<file path="src/rtl/sdm_pkg.sv">
// Shared constants and helpers for the delta-sigma CIC demodulator.
// The localparams below describe the default build (D_W=16, CIC_N=3,
// DEC_LOG2=6); the top derives its own widths from its parameters through
// the same functions, so both always agree.
package sdm_pkg;

    localparam int D_W_DEF      = 16;
    localparam int CIC_N_DEF    = 3;
    localparam int DEC_LOG2_DEF = 6;

    // Integrator/comb width: CIC gain is R^N = 2^(N*log2R), plus sign and
    // one bit of headroom so +R^N itself is representable.
    function automatic int calc_acc_w(input int cic_n, input int dec_log2);
        return cic_n * dec_log2 + 2;
    endfunction

    // Right shift that maps the CIC gain onto the D_W output range.
    function automatic int calc_shift(input int cic_n, input int dec_log2, input int d_w);
        return cic_n * dec_log2 - (d_w - 1);
    endfunction

    function automatic longint sat_max_f(input int d_w);
        return (longint'(1) << (d_w - 1)) - 1;
    endfunction

    function automatic longint sat_min_f(input int d_w);
        return -(longint'(1) << (d_w - 1));
    endfunction

    localparam int ACC_W = calc_acc_w(CIC_N_DEF, DEC_LOG2_DEF);
    localparam int S     = calc_shift(CIC_N_DEF, DEC_LOG2_DEF, D_W_DEF);

    typedef logic signed [ACC_W-1:0] acc_t;

    // Bitstream mapping: 1 -> +1, 0 -> -1 (2-bit signed, sign-extend on use).
    localparam logic signed [1:0] BIT_POS = 2'sb01;
    localparam logic signed [1:0] BIT_NEG = 2'sb11;

    localparam logic signed [D_W_DEF-1:0] SAT_MAX = D_W_DEF'(sat_max_f(D_W_DEF));
    localparam logic signed [D_W_DEF-1:0] SAT_MIN = D_W_DEF'(sat_min_f(D_W_DEF));

endpackage

</file>
<file path="src/rtl/cic_comb_stage.sv">
// One CIC comb (differentiator) stage. The delay register holds the previous
// decimated input and advances only when a new sample is loaded, so the stage
// runs at the decimated rate while being clocked at the full rate.
module cic_comb_stage #(
    parameter int W = 20
) (
    input  logic                clk,
    input  logic                rst,
    input  logic                ld,
    input  logic signed [W-1:0] din,
    output logic signed [W-1:0] dout,
    output logic                vld
);

    logic signed [W-1:0] dly;

    // Differentiate on each load strobe; strobe follows the data by one clock.
    always_ff @(posedge clk or posedge rst) begin
        if (rst) begin
            dly  <= '0;
            dout <= '0;
            vld  <= 1'b0;
        end else begin
            vld <= ld;
            if (ld) begin
                dout <= din - dly;
                dly  <= din;
            end
        end
    end

endmodule

</file>
<file path="src/rtl/sdm_cic_demod.sv">
// First-order delta-sigma bitstream demodulator: CIC_N integrators at the
// bit rate, decimation by 2^DEC_LOG2, CIC_N comb stages, shift and clip to a
// signed D_W sample. The first CIC_N+1 results after reset are discarded while
// the comb delay lines fill.
// Optional macro SDM_DMOD_SYNC_EN: passes dmod_din (and en alongside it, so
// the whole datapath shifts uniformly by two clocks) through a 2-flop
// synchronizer for use with an asynchronous external comparator.
module sdm_cic_demod
    import sdm_pkg::*;
#(
    parameter int D_W      = 16,
    parameter int CIC_N    = 3,
    parameter int DEC_LOG2 = 6
) (
    input  logic                  clk,
    input  logic                  rst,
    input  logic                  en,
    input  logic                  dmod_din,
    output logic signed [D_W-1:0] dmod_dout,
    output logic                  dmod_valid,
    output logic                  dmod_sat
);

    localparam int CIC_ACC_W = calc_acc_w(CIC_N, DEC_LOG2);
    localparam int CIC_S     = calc_shift(CIC_N, DEC_LOG2, D_W);
    localparam logic signed [D_W:0] SAT_HI = (D_W+1)'(sat_max_f(D_W));
    localparam logic signed [D_W:0] SAT_LO = (D_W+1)'(sat_min_f(D_W));
    localparam logic [2:0] WARM_LEN = 3'(CIC_N + 1);

    // Scaled comb output always fits in D_W+1 bits: ACC_W - S == D_W + 1.
    function automatic logic signed [D_W:0] scale_acc(input logic signed [CIC_ACC_W-1:0] c);
        logic signed [CIC_ACC_W-1:0] sh;
        sh = c >>> CIC_S;
        return sh[D_W:0];
    endfunction

    function automatic logic signed [D_W-1:0] sat_val(input logic signed [D_W:0] v);
        if (v > SAT_HI)
            return SAT_HI[D_W-1:0];
        else if (v < SAT_LO)
            return SAT_LO[D_W-1:0];
        else
            return v[D_W-1:0];
    endfunction

    function automatic logic is_clip(input logic signed [D_W:0] v);
        return (v > SAT_HI) || (v < SAT_LO);
    endfunction

    logic din_q;
    logic en_q;

`ifdef SDM_DMOD_SYNC_EN
    logic [1:0] din_sync;
    logic [1:0] en_sync;

    // Two-flop input synchronizer; en is delayed with the data so each bit is
    // still integrated under its own enable.
    always_ff @(posedge clk or posedge rst) begin
        if (rst) begin
            din_sync <= '0;
            en_sync  <= '0;
        end else begin
            din_sync <= {din_sync[0], dmod_din};
            en_sync  <= {en_sync[0], en};
        end
    end

    assign din_q = din_sync[1];
    assign en_q  = en_sync[1];
`else
    assign din_q = dmod_din;
    assign en_q  = en;
`endif

    logic signed [CIC_ACC_W-1:0] x_ext;
    assign x_ext = din_q ? {{(CIC_ACC_W-2){BIT_POS[1]}}, BIT_POS}
                         : {{(CIC_ACC_W-2){BIT_NEG[1]}}, BIT_NEG};

    for (genvar k = 0; k < CIC_N; k++) begin : g_integ
        logic signed [CIC_ACC_W-1:0] acc;
        logic signed [CIC_ACC_W-1:0] addend;

        if (k == 0) begin : g_first
            assign addend = x_ext;
        end else begin : g_next
            assign addend = g_integ[k-1].acc;
        end

        // Pipelined integrator, modular wrap is intentional.
        always_ff @(posedge clk or posedge rst) begin
            if (rst)
                acc <= '0;
            else if (en_q)
                acc <= acc + addend;
        end
    end

    logic [DEC_LOG2-1:0] dec_cnt;
    logic                capture;
    assign capture = en_q && (&dec_cnt);

    // Decimation counter, advances only on enabled bit cycles.
    always_ff @(posedge clk or posedge rst) begin
        if (rst)
            dec_cnt <= '0;
        else if (en_q)
            dec_cnt <= dec_cnt + 1'b1;
    end

    // ---- stage p0: capture last integrator at the decimated rate ----
    logic signed [CIC_ACC_W-1:0] cap_p0;
    logic                        vld_p0;

    // Latch I_N on the capture edge and launch the comb pipeline.
    always_ff @(posedge clk or posedge rst) begin
        if (rst) begin
            cap_p0 <= '0;
            vld_p0 <= 1'b0;
        end else begin
            vld_p0 <= capture;
            if (capture)
                cap_p0 <= g_integ[CIC_N-1].acc;
        end
    end

    // ---- stages p1..pN: comb chain, one stage per clock ----
    logic signed [CIC_ACC_W-1:0] comb_d [CIC_N+1];
    logic                        comb_v [CIC_N+1];

    assign comb_d[0] = cap_p0;
    assign comb_v[0] = vld_p0;

    for (genvar k = 0; k < CIC_N; k++) begin : g_comb
        cic_comb_stage #(.W(CIC_ACC_W)) u_comb (
            .clk  (clk),
            .rst  (rst),
            .ld   (comb_v[k]),
            .din  (comb_d[k]),
            .dout (comb_d[k+1]),
            .vld  (comb_v[k+1])
        );
    end

    // ---- output stage: scale, clip, warm-up gating ----
    logic signed [D_W:0] scaled;
    logic                res_v;
    logic [2:0]          warm_cnt;
    logic                warm_done;

    assign scaled    = scale_acc(comb_d[CIC_N]);
    assign res_v     = comb_v[CIC_N];
    assign warm_done = (warm_cnt == WARM_LEN);

    // Register the clipped sample; during warm-up results are counted but
    // neither presented nor allowed to touch the sticky clip flag.
    always_ff @(posedge clk or posedge rst) begin
        if (rst) begin
            warm_cnt   <= '0;
            dmod_valid <= 1'b0;
            dmod_dout  <= '0;
            dmod_sat   <= 1'b0;
        end else begin
            dmod_valid <= res_v && warm_done;
            if (res_v) begin
                if (!warm_done) begin
                    warm_cnt <= warm_cnt + 3'd1;
                end else begin
                    dmod_dout <= sat_val(scaled);
                    if (is_clip(scaled))
                        dmod_sat <= 1'b1;
                end
            end
        end
    end

endmodule

</file>
<file path="config.mk">
export PLATFORM = ihp-sg13g2
export DESIGN_NAME = sdm_cic_demod
export DESIGN_NICKNAME = d
export VERILOG_FILES = /design/src/rtl/sdm_pkg.sv /design/src/rtl/cic_comb_stage.sv /design/src/rtl/sdm_cic_demod.sv
export SDC_FILE = /design/constraint.sdc
export NUM_CORES = 1
export LEC_CHECK = 0
export ABC_AREA = 1
export BUFFER_PORTS_ARGS = -buffer_cell sg13g2_buf_4
export CORE_ASPECT_RATIO = 1.75
export CORE_MARGIN = 20
export CORE_UTILIZATION = 64
export CTS_BUF_LIST = sg13g2_buf_4
export CTS_CLUSTER_SIZE = 5
export DETAILED_ROUTE_END_ITERATION = 8
export GPL_ROUTABILITY_DRIVEN = 0
export GPL_TIMING_DRIVEN = 0
export PLACE_DENSITY = 0.86
export SETUP_SLACK_MARGIN = 0.5
export SYNTH_ARGS = -nofsm -noshare
export SYNTH_HDL_FRONTEND = slang
export SYNTH_SLANG_ARGS = --single-unit
</file>
<file path="constraint.sdc">
create_clock -name clk -period 5.8 [get_ports clk]
set_clock_uncertainty 0.2 [all_clocks]
set_input_delay 0 -clock clk [delete_from_list [all_inputs] [get_ports clk]]
set_output_delay 0 -clock clk [all_outputs]
set_load 0.02 [all_outputs]
</file>
Word level (Yosys, flattened, before mapping)
Index checks and enable logic that the tools add are counted.
W data, S select, Z words.
- memories: 0
- register bits after elaboration: 231
- logic and storage cells: 41
- latch bits: 0
- bits in read-only memories: 0
- output and inout bits: 18
- memory bits (writable): 0
- eq/ne operators: 1
- $mul: 0
- reductions and logical operators: 7
- multiplexer cells: 3
- shifts and indexed selects: 0
- magnitude comparators: 2
- bitwise operators: 1
- $add $sub $neg: 8
- divide/modulo/power cells: 0
- operators by type and width (cell ; number):
    $add A20 B20 Y20 ; 3
    $sub A20 B20 Y20 ; 3
    $mux W16 ; 2
    $mux W20 ; 1
    $gt A17 B16 Y1 const B ; 1
    $lt A17 B16 Y1 const B ; 1
    $add A6 B1 Y6 const B ; 1
    $reduce_and A6 Y1 ; 1
    $reduce_and A2 Y1 ; 2
    $add A3 B1 Y3 const B ; 1
    $eq A3 B3 Y1 const B ; 1
    $reduce_and A3 Y1 ; 1
    $logic_and A1 B1 Y1 ; 2
    $logic_or A1 B1 Y1 ; 1
    $not A1 Y1 ; 1

Longest topological paths before layout
Gate-level depths: netlist (run 1).
- depth in word-level cells: 3
- depth in mapped cells: 28
- depth with buffers taken out: 28

Modules after synthesis
A second synthesis (run 1) with hierarchy kept.
- cells, all modules: 1681
- area total of the unflattened synthesis: 24331.0 um2
- modules (own cells, without submodules) (module ; times used ; cells each ; area an instance (um2) ; sequential area each (um2)):
    cic_comb_stage ; 3 ; 292 ; 4240.2 ; 2008.5
    sdm_cic_demod ; 1 ; 805 ; 11610.3 ; 5290.8

Worst setup path after synthesis (run 1)
No wires, ideal clock.
- kind: register to register
- start: reg g_integ[0].acc[1]
- end: reg g_integ[0].acc[18]
- cell stages (with the launch flop): 23
- clock period less this slack: 1974 ps
- path buffers: 0
- data arrival time: 1655 ps
- setup slack: 3826 ps
- cells stage by stage: dfrbpq_1 xor2_1 nor2_2 a21oi_2 nand2_2 nand3_1 nand2_2 nand2_2 nand2_2 nand3_1 nand2_2 nand3_1 nand2_2 nand2_2 o21ai_1 nand3_1 nand2_2 nand3_1 nand2_2 nand3_1 nand2_2 nand3_1 nand2_1
- longest elaborated chain between the ends: 1
- RTL lines (item ; RTL line ; RTL):
    start, declared ; sdm_cic_demod.sv:81 ; logic signed [CIC_ACC_W-1:0] acc;
    start signal, assigned ; sdm_cic_demod.sv:95 ; acc <= acc + addend;
    $add A20 B20 Y20 ; sdm_cic_demod.sv:95 ;
No other way between the ends.
A chain may end at the register's enable or synchronous reset.

Worst setup path after layout (run 1)
- start: reg g_comb[0].u_comb.dout[0]
- end: reg g_comb[1].u_comb.dout[19]
- longest elaborated chain between the ends: 1
- RTL lines (item ; RTL line ; RTL):
    start, declared ; cic_comb_stage.sv:11 ; output logic signed [W-1:0] dout,
    start signal, assigned ; cic_comb_stage.sv:26 ; dout <= din - dly;
    $sub A20 B20 Y20 ; cic_comb_stage.sv:26 ;
    end signal, assigned ; cic_comb_stage.sv:26 ;
    end, declared ; cic_comb_stage.sv:11 ;
No other way between the ends.

==> results of run 1 <==
final timing paths:
| kind | endpoint | start | cells past startpoint | slack (ns) |
|---|---|---|---|---|
| worst max-delay path | g_comb[1].u_comb.dout[19] | g_comb[0].u_comb.dout[0] | 24 | 3.44 |
| worst min-delay path | g_comb[0].u_comb.dly[19] | rst | 4 | 0.006 |
| worst max register to register | g_comb[1].u_comb.dout[19] | g_comb[0].u_comb.dout[0] | 24 | 3.44 |
| worst min register to register | g_comb[2].u_comb.vld | g_comb[1].u_comb.vld | 0 | 0.006 |
| max in group asynchronous | g_comb[1].u_comb.dly[1] | rst | 7 | 4.49 |
| min in group clk | g_comb[2].u_comb.vld | g_comb[1].u_comb.vld | 0 | 0.01 |
per-layer routing:
layer   vias to the layer above  wire length [um]  global-route usage [%]
Metal3                      342             11000                    9.78
Metal5                        -                 0                       0
Metal4                        0              2490                   0.140
Metal2                     4623             24900                    30.7
Metal1                     5677                 -                       -
layout by cell type (no fill, tap or decap), types with 2 or more instances in the layout:
| cell type | instances |
|---|---|
| a21oi_2 | 4 |
| buf_8 | 3 |
| xnor2_1 | 99 |
| nand2b_2 | 6 |
| nand2_1 | 241 |
| nor2_1 | 203 |
| buf_4 | 77 |
| inv_1 | 124 |
| buf_1 | 159 |
| or2_1 | 3 |
| nand3b_1 | 3 |
| dlygate4sd3_1 | 2 |
| o21ai_1 | 103 |
| inv_2 | 5 |
| nand2b_1 | 67 |
| a22oi_1 | 18 |
| nand4_1 | 2 |
| xor2_1 | 49 |
| buf_2 | 7 |
| nand3_1 | 72 |
| and2_1 | 2 |
| a21oi_1 | 178 |
| dfrbpq_1 | 228 |
| nor2b_1 | 19 |
| nand2_2 | 88 |
| mux2_1 | 10 |
| nor2_2 | 4 |
flip-flops by register name, summed over array words and instances, names as in the netlist:
register and cells:
g_comb.u_comb.vld 3, g_comb.u_comb.dly 60, vld_p0 1, dec_cnt 6
g_integ.acc 60, cap_p0 20, dmod_sat 1, dmod_valid 1
dmod_dout 16, g_comb.u_comb.dout 57, warm_cnt 3
report_power, final:
part	switching (mW)	internal, mW	total [mW]
clock	0.371	0.360	0.732
combinational	1.31	0.986	2.29
sequential	0.174	2.64	2.81
kinds of logic (layout without fill, tap and decap cells):
logic type,after synthesis,after routing
flip-flops,228,228
AND/OR/NAND/NOR,711,711
buffers and inverters,215,378
multiplexers,10,10
AO/OA/AOI/OAI,304,304
XOR/XNOR,148,148
layout make-up:
type / count / area, sq um
inverter: 129 / 715
timing repair buffer: 105 / 918
multi-input combinational: 1173 / 11000
buffer: 86 / 693
clock inverter: 1 / 7.26
sequential: 228 / 11200
clock buffer: 57 / 827
fill: 1725 / 10700
repair_timing:
action / 4_1_cts / 5_1_grt
endpoints found under the setup margin: 0 / 0
hold endpoints to repair: 40 / 0
hold buffers: 2 / 0
worst reg2reg max path, stage delays in order, from the launching register on:
cell,delay [ns]
dfrbpq_1,0.24
nor2_2,0.08
o21ai_1,0.21
nand2_2,0.09
nand2_2,0.05
nand2_2,0.05
nand3_1,0.08
nand3_1,0.12
nand2_2,0.06
nand3_1,0.09
nand2_2,0.06
nand2_2,0.05
nand2_2,0.04
nand2_2,0.05
nand2_2,0.04
nand3_1,0.11
nand2_2,0.06
nand3_1,0.13
nand2_2,0.06
nand3_1,0.13
nand2_2,0.06
nand2_2,0.05
nand2_2,0.03
nand3_1,0.06
nand2_1,0.04
through the flow:
step / hold WS [ns] / power [mW]
3_3_place_gp: -0.00448 / 4.99
5_1_grt: 0.0130 / 6.20
2_1_floorplan: -0.00893 / 4.74
4_1_cts: 0.00477 / 5.83
6_report: 0.00551 / 5.84
3_5_place_dp: -0.00272 / 5.10
==> impl_metrics.env, run 1 <==
export IMPL_status="finished clean"
export IMPL_synthSimpleGateAreaFrac_pct=24.8
export IMPL_grt_ovfl_total=0
export IMPL_synth_top_area_share_pct=47.4
export IMPL_dr_pass1_iters=4
export IMPL_cp_slowest_cell="dfrbpq_1"
export IMPL_numPlacedInstances=1718
export IMPL_power_density_mw_per_mm2=231
export IMPL_antenna_found_initial=0
export IMPL_synth_comb_area_leader="simple AND/OR/NAND/NOR gates"
export IMPL_period_share_pct=40.7
export IMPL_synth_fp_nets=1620
export IMPL_maxCapViolCount=0
export IMPL_crit_path_max_fanout=4
export IMPL_worstMarginPinSlew_ns=0.271
export IMPL_dieArea_sq_mm=0.0544
export IMPL_postCtsResizedCells=0
export IMPL_fmax_mhz=423
export IMPL_crit_top_cell="nand2_2"
export IMPL_start_util_pct=65.4
export IMPL_arrival_ns=2.41
export IMPL_diodes=0
export IMPL_critical_path_top_delay_family="simple AND/OR/NAND/NOR gates"
export IMPL_synthMuxAreaShare_pct=0.769
export IMPL_grt_pass1_vias=9962
export IMPL_worst_slack_ns=3.44
export IMPL_vias=10642
export IMPL_yosysWarnings=1
export IMPL_die_h_um=294
export IMPL_critPathMaxStageDelay_ns=0.24
export IMPL_place_ws_ns=3.52
export IMPL_grt_max_degree=11
export IMPL_drive_gt1_share_pct=11.0
export IMPL_wl_per_cell_um=21.6
export IMPL_layout_nets=1782
export IMPL_start_kind="register"
export IMPL_drt_iter0_drc=610
export IMPL_tapCellCount=0
export IMPL_placed_cell_area_sq_mm=0.0245
export IMPL_clock_sinks=228
export IMPL_wl_mm=38.4
export IMPL_peakVddDrop_mv=4.15
export IMPL_die_w_um=185
export IMPL_rsz0062_at_grt="no"
export IMPL_synth_top_area_cell="dfrbpq_1"
export IMPL_grt_usage_pct=9.55
export IMPL_clk_latency_ns=0.38
export IMPL_crit_path_end_kind="register"
export IMPL_criticalPathCategory="reg -> reg"
export IMPL_final_core_util_pct=70.3
export IMPL_crit_required_ns=5.85
export IMPL_hold_viol_final=0
export IMPL_fp_row_count=66
export IMPL_crit_buf_inv=0
export IMPL_port_buffers=19
export IMPL_cts_root_buf="buf_4"
export IMPL_netlist_top_cells_count="nand2_1 (241), dfrbpq_1 (228), nor2_1 (203)"
export IMPL_clkTransAtPathRegs_ns=0.04
export IMPL_synth_ff_type="dfrbpq_1"
export IMPL_cts_tree="built"
export IMPL_crit_chain="nor2_2 > o21ai_1 > nand2_2 > nand2_2 > nand2_2 > nand3_1 > nand3_1 > nand2_2 > nand3_1 > nand2_2 > nand2_2 > nand2_2 > nand2_2 > nand2_2 > nand3_1 > nand2_2 > nand3_1 > nand2_2 > nand3_1 > nand2_2 > nand2_2 > nand2_2 > nand3_1 > nand2_1"
export IMPL_ys_ff_latch=228
export IMPL_viasPerCell=5.98
export IMPL_leakage_nw=806
export IMPL_max_slew_margin_pct=89.2
export IMPL_synth_cells=1616
export IMPL_avgSynthCellArea_sq_um=14.6
export IMPL_ys_types=29
export IMPL_post_route_cell_area_sq_mm=0.0253
export IMPL_finalSetupViolCount=0
export IMPL_clock_path_buffers=3
export IMPL_synthXorXnorAreaFrac_pct=9.11
export IMPL_seq_area_frac_synth_pct=47.4
export IMPL_synth_most_common_cell="nand2_1"
export IMPL_setup_tns_ns=0
export IMPL_grt_pass1_wl_mm=62.2
export IMPL_dp_hpwl_mm=30.0
export IMPL_synth_compound_area_share_pct=11.9
export IMPL_slew_viol_final=0
export IMPL_cts_htree_levels=3
export IMPL_io_pins=22
export IMPL_synth_cell_area_sq_mm=0.0236
export IMPL_drv_fanout=0
export IMPL_hold_path_class="in -> async"
export IMPL_core_area_sq_mm=0.0360
export IMPL_area_growth_pct=7.43
export IMPL_synthTopCellsByArea="dfrbpq_1 (47%), nand2_1 (7.4%), a21oi_1 (6.8%)"
export IMPL_drc=0
export IMPL_postCtsSetupBuffers=0
export IMPL_ant_nets=0
export IMPL_cts_inserted_buffers=55
export IMPL_final_cells=1779
export IMPL_min_period_ns=2.36
(Power assumes the default switching activity.)
==> inputs of run 2 (changes only) <==
Settings changed: CORE_UTILIZATION 64 to 58, PLACE_DENSITY 0.86 to 0.82.
Clock period 5.8 ns to 1.9 ns, I/O delays scaled along.
==> run 2 against run 1 <==
  * The run now ends with negative hold slack, max-fanout violations, negative setup slack unresolved
  * Hold slack got worse by 0.23 ns
  * Non-clock buffer count increased by 673
  * Global-route usage increased by 2.7 points
  * Fmax decreased by 11%
  * Wire length increased by 73%
  * Core utilization increased by 9.4 points
  * Cell count increased by 38%
  * Die area increased by 8.5%
  * Flip-flop and latch count unchanged
  * Critical path depth increased by 4
  * Clock-buffer cell count unchanged
  * Largest power group is now combinational logic
==> impl_metrics.env, run 2 (same netlist as run 1, synthesis figures left out) <==
export IMPL_grt_max_degree=11
export IMPL_drive_gt1_share_pct=20.2
export IMPL_peakVddDrop_mv=13.3
export IMPL_ff2ff_setup_slack_ns=-0.75
export IMPL_slew_viol_final=0
export IMPL_cts_root_buf="buf_4"
export IMPL_tapCellCount=0
export IMPL_final_core_util_pct=79.7
export IMPL_period_share_pct=139
export IMPL_worstMarginPinSlew_ns=0.293
export IMPL_rsz0062_at_grt="yes"
export IMPL_cp_slowest_cell="dfrbpq_2"
export IMPL_whs_ns=-0.225
export IMPL_switching_power_mw=8.70
export IMPL_wl_per_cell_um=27.0
export IMPL_drv_fanout=1
export IMPL_criticalPathCategory="reg -> reg"
export IMPL_violations="negative hold slack, max-fanout violations, negative setup slack"
export IMPL_clock_path_buffers=3
export IMPL_io_pins=22
export IMPL_crit_path_max_fanout=3
export IMPL_grt_usage_pct=12.2
export IMPL_power_total_mw=24.3
export IMPL_diodes=0
export IMPL_min_period_ns=2.65
export IMPL_layout_nets=2455
export IMPL_grt_pass1_vias=12921
export IMPL_core_area_sq_mm=0.0397
export IMPL_finalSetupViolCount=81
export IMPL_grt_ovfl_total=0
export IMPL_critPathMaxStageDelay_ns=0.23
export IMPL_crit_path_end_kind="register"
export IMPL_port_buffers=19
export IMPL_worst_slack_ns=-0.745
export IMPL_area_growth_pct=34.1
export IMPL_final_cell_mix="buf_1 (621), dfrbpq_1 (212), nand2_1 (201), nor2_1 (196), buf_2 (188)"
export IMPL_die_w_um=192
export IMPL_power_density_mw_per_mm2=768
export IMPL_cts_htree_levels=3
export IMPL_layout_commonest_cell="buf_1"
export IMPL_ant_nets=0
export IMPL_hold_path_class="in -> reg"
export IMPL_dr_pass1_iters=5
export IMPL_crit_buf_inv=20
export IMPL_viasPerCell=6.33
export IMPL_internal_power_mw=15.6
export IMPL_hold_viol_final=7
export IMPL_fp_row_count=69
export IMPL_crit_top_cell="buf_1"
export IMPL_cts_inserted_buffers=55
export IMPL_p_clk_share_pct=9.7
export IMPL_switching_share_pct=35.8
export IMPL_power_frac_seq_pct=35.8
export IMPL_maxCapViolCount=0
export IMPL_hold_buffers=7
export IMPL_critical_path_top_delay_family="buffers and inverters"
export IMPL_vias=15553
export IMPL_dieArea_sq_mm=0.0590
export IMPL_clkTransAtPathRegs_ns=0.06
export IMPL_dp_hpwl_mm=29.4
export IMPL_max_slew_margin_pct=88.3
export IMPL_grt_pass1_wl_mm=85.6
export IMPL_clk_latency_ns=0.40
export IMPL_start_kind="register"
export IMPL_arrival_ns=2.72
export IMPL_pwr_share_comb_pct=54.5
export IMPL_reg_top3="g_comb.u_comb.dly x60, g_integ.acc x60, g_comb.u_comb.dout x57"
export IMPL_start_util_pct=59.4
export IMPL_wl_mm=66.5
export IMPL_cts_tree="built"
export IMPL_crit_required_ns=1.97
export IMPL_fmax_mhz=378
export IMPL_drt_iter0_drc=1285
export IMPL_status="finished with violations"
export IMPL_die_h_um=307
export IMPL_leakage_nw=784
export IMPL_drc=0
export IMPL_antenna_found_initial=0
export IMPL_clock_sinks=228
## run 2: stage by stage
stage / TNS, ns / worst slack (ns) / cells / area [sq um]
floorplan: -0.245 / -0.0546 / 1616 / 23700
global placement: -5.26 / -0.319 / 1635 / 23900
detailed placement: -7.42 / -0.380 / 1719 / 24500
CTS: -11.91 / -0.315 / 2371 / 30000
global route: -47.98 / -0.823 / 2458 / 31600
finish: -36.76 / -0.745 / 2458 / 31600
## run 2: final timing paths
check / start / to / depth (start not counted)
setup reg to reg: g_integ[2].acc[0] / g_integ[2].acc[4] / 28
hold reg to reg: g_comb[0].u_comb.vld / g_comb[1].u_comb.vld / 0
min in group asynchronous: rst / g_integ[2].acc[14] / 4
max in group asynchronous: rst / dec_cnt[3] / 7
setup / recovery: g_integ[2].acc[0] / g_integ[2].acc[4] / 28
hold / removal: dmod_din / g_integ[0].acc[3] / 5
## run 2: final cells by class
type,instances,area [sq um]
plain buffers,86,829
clock inverters,7,39.9
flip-flops and latches,228,11200
multi-input cells,1173,11300
inverters,129,742
repair buffers,778,6660
clock buffers,57,827
fillers,1380,8070
## run 2: layer usage
layer | up-vias | global-route usage, % | wire length [um]
Metal5 | - | 0 | 78
Metal4 | 15 | 3.28 | 14000
Metal3 | 1441 | 12.1 | 19100
Metal2 | 7078 | 36.6 | 33300
Metal1 | 7019 | - | -
## run 2: repair_timing
item,4_1_cts,5_1_grt
endpoints found under the hold margin,38,7
endpoints found under the setup margin,118,183
setup buffers,581,86
pin swaps,32,39
gates resized for setup,58,260
## run 2: power by group through the flow
stage	combinational [mW]	sequential, mW	clock [mW]
after floorplan	5.91	8.53	0
after global placement	6.57	8.63	0
after detailed placement	6.92	8.68	0
after CTS	10.1	8.60	2.25
after global routing	14.2	8.76	2.52
final	13.2	8.70	2.36
## run 2: worst reg2reg max path: cells and delay by family, from the launching register on
kind                   cells  stage delay (ns)
XOR/XNOR                   1             0.11
buffers and inverters     20             1.50
AO/OA/AOI/OAI              2             0.24
AND/OR/NAND/NOR            5             0.26
flip-flops                 1             0.23
==> inputs of run 3 (changes only) <==
Settings changed: CORE_MARGIN 20 to not set.
==> run 3 against run 2 <==
  * The run ends with negative hold slack, negative setup slack unresolved
  * Setup slack better by 0.040 ns
  * Critical path depth is 1 lower
  * Hold slack better by 0.031 ns
  * Wire length is 21% lower
  * Register-to-register slack better by 0.04 ns
  * Flip-flop and latch count stayed put
  * Clock-buffer cell count stayed put
  * Combinational power is 9.8% lower
  * First-iteration DRC count is 3.2% lower
  * Sequential share of layout area is 2.0 points higher
  * Power is 6.1% lower
==> impl_metrics.env, run 3 (same netlist as run 1, synthesis figures left out) <==
export IMPL_status="finished with violations"
export IMPL_violations="negative hold slack, negative setup slack"
export IMPL_min_path_cells=5
export IMPL_grt_pass1_vias=12037
export IMPL_period_share_pct=137
export IMPL_port_buffers=19
export IMPL_finalSetupViolCount=67
export IMPL_r2r_end="g_comb[2].u_comb.dout[3]"
export IMPL_startpoint="g_comb[2].u_comb.dly[3]"
export IMPL_antenna_found_initial=0
export IMPL_crit_path_max_fanout=2
export IMPL_ff2ff_path_depth=27
export IMPL_grt_usage_pct=11.4
export IMPL_start_kind="register"
export IMPL_internal_power_mw=15.0
export IMPL_hold_buffers=8
export IMPL_diodes=0
export IMPL_power_total_mw=22.8
export IMPL_setup_tns_ns=-22.21
export IMPL_dieArea_sq_mm=0.0566
export IMPL_ant_nets=0
export IMPL_drt_iter0_drc=1244
export IMPL_fillers=1637
export IMPL_grt_pass1_wl_mm=77.4
export IMPL_layout_commonest_cell="buf_1"
export IMPL_cp_endpoint="g_comb[2].u_comb.dout[3]"
export IMPL_pwr_share_comb_pct=52.2
export IMPL_clock_path_buffers=3
export IMPL_switching_share_pct=34.0
export IMPL_clock_sinks=228
export IMPL_grt_ovfl_total=0
export IMPL_slew_viol_final=0
export IMPL_switching_power_mw=7.76
export IMPL_cts_root_buf="buf_4"
export IMPL_cts_htree_levels=3
export IMPL_crit_required_ns=1.94
export IMPL_io_pins=22
export IMPL_vias=13656
export IMPL_worst_slack_ns=-0.705
export IMPL_whs_ns=-0.194
export IMPL_worstMarginPinSlew_ns=0.290
export IMPL_maxCapViolCount=0
export IMPL_fp_row_count=70
export IMPL_grt_max_degree=11
export IMPL_cts_inserted_buffers=55
export IMPL_p_clk_share_pct=10.0
export IMPL_crit_path_end_kind="register"
export IMPL_core_area_sq_mm=0.0403
export IMPL_reg_top3="g_comb.u_comb.dly x60, g_integ.acc x60, g_comb.u_comb.dout x57"
export IMPL_drv_fanout=0
export IMPL_area_growth_pct=26.8
export IMPL_hold_viol_final=4
export IMPL_dp_hpwl_mm=29.3
export IMPL_min_period_ns=2.60
export IMPL_power_density_mw_per_mm2=763
export IMPL_power_frac_seq_pct=37.9
export IMPL_clkTransAtPathRegs_ns=0.04
export IMPL_die_h_um=302
export IMPL_drc=0
export IMPL_clk_latency_ns=0.38
export IMPL_viasPerCell=6.02
export IMPL_start_util_pct=58.6
export IMPL_drive_gt1_share_pct=20.4
export IMPL_fmax_mhz=384
export IMPL_cts_tree="built"
export IMPL_ff2ff_setup_slack_ns=-0.70
export IMPL_final_cell_mix="buf_1 (464), dfrbpq_1 (212), nand2_1 (201), nor2_1 (195), buf_2 (164)"
export IMPL_hold_path_class="in -> reg"
export IMPL_dr_pass1_iters=5
export IMPL_leakage_nw=879
export IMPL_placed_cell_area_sq_mm=0.0245
export IMPL_wl_per_cell_um=23.3
export IMPL_tapCellCount=0
export IMPL_criticalPathCategory="reg -> reg"
export IMPL_rsz0062_at_grt="yes"
export IMPL_timing_rr_start="g_comb[2].u_comb.dly[3]"
export IMPL_die_w_um=187
export IMPL_arrival_ns=2.64
export IMPL_layout_nets=2269
export IMPL_wl_mm=52.8
export IMPL_post_route_cell_area_sq_mm=0.0299
export IMPL_peakVddDrop_mv=14.8
export IMPL_max_slew_margin_pct=88.4
[run 3: cell count changes in the layout (fill, tap and decap cells not counted), moves of 3 or more]
cell | previous run | this run
a21oi_1 | 154 | 159
a21oi_2 | 28 | 23
buf_1 | 621 | 464
buf_16 | 10 | 2
buf_2 | 188 | 164
buf_4 | 78 | 81
[run 3: how the worst min path moves through the flow]
stage                         start              endpoint  slack (ns)
5_1_grt                    dmod_din     g_integ[0].acc[3]       -0.22
2_1_floorplan                vld_p0  g_comb[0].u_comb.vld      -0.009
4_1_cts                    dmod_din     g_integ[0].acc[3]       -0.22
6_report                   dmod_din     g_integ[0].acc[3]       -0.19
3_3_place_gp   g_comb[1].u_comb.vld  g_comb[2].u_comb.vld      -0.004
3_5_place_dp   g_comb[1].u_comb.vld  g_comb[2].u_comb.vld      -0.002
[run 3: per-stage QoR]
step	util, %	setup WS [ns]	hold slack, ns	instances
after CTS	71.4	-0.261	-0.222	2202
after detailed placement	61.0	-0.384	-0.00167	1718
after global placement	59.5	-0.331	-0.00444	1635
after global routing	74.2	-0.785	-0.218	2270
final	74.2	-0.705	-0.194	2270
after floorplan	-	-0.0546	-0.00893	1616
[run 3: timing repair]
action	in CTS	in global routing
setup buffers	414	66
pin swaps	27	36
setup endpoints to repair	118	217
cloned	0	0
resized for setup	53	218
endpoints found under the hold margin	35	6
[run 3: power groups by stage]
| stage | clock network, mW | logic [mW] | registers (mW) |
|---|---|---|---|
| 5_1_grt | 2.45 | 12.9 | 8.72 |
| 6_report | 2.27 | 11.9 | 8.64 |
| 3_5_place_dp | 0 | 6.91 | 8.68 |
| 2_1_floorplan | 0 | 5.91 | 8.53 |
| 4_1_cts | 2.24 | 9.47 | 8.59 |
| 3_3_place_gp | 0 | 6.57 | 8.62 |
[run 3: cell type report]
type / count / area (sq um) / share of cell area, %
Sequential cell: 228 / 11200 / 37.5
Multi-Input combinational cell: 1173 / 11300 / 37.8
Clock inverter: 5 / 29.0 / 0.0971
Clock buffer: 57 / 827 / 2.77
Inverter: 129 / 738 / 2.47
Timing Repair Buffer: 592 / 5030 / 16.8
Buffer: 86 / 773 / 2.59
[run 3: critical path: stages, from the launching register on]
cell	delay, ns
dfrbpq_2	0.20
xnor2_1	0.16
buf_1	0.12
buf_2	0.07
buf_1	0.08
buf_1	0.07
buf_1	0.08
buf_1	0.08
buf_1	0.08
buf_1	0.08
buf_2	0.08
buf_1	0.07
buf_1	0.07
buf_1	0.07
buf_2	0.08
buf_2	0.07
buf_2	0.07
buf_2	0.07
buf_8	0.07
buf_8	0.06
buf_8	0.06
buf_8	0.06
buf_1	0.06
buf_1	0.07
buf_1	0.07
buf_2	0.08
a21oi_2	0.03
o21ai_1	0.09
[run 3: layer usage]
layer | track usage (%) | vias up | share of wire [%] | wire (um)
Metal1 | - | 6656 | - | -
Metal2 | 35.6 | 6088 | 58 | 30600
Metal3 | 11.2 | 900 | 28 | 14900
Metal4 | 2.27 | 12 | 14 | 7260
Metal5 | 0 | - | 0.045 | 24
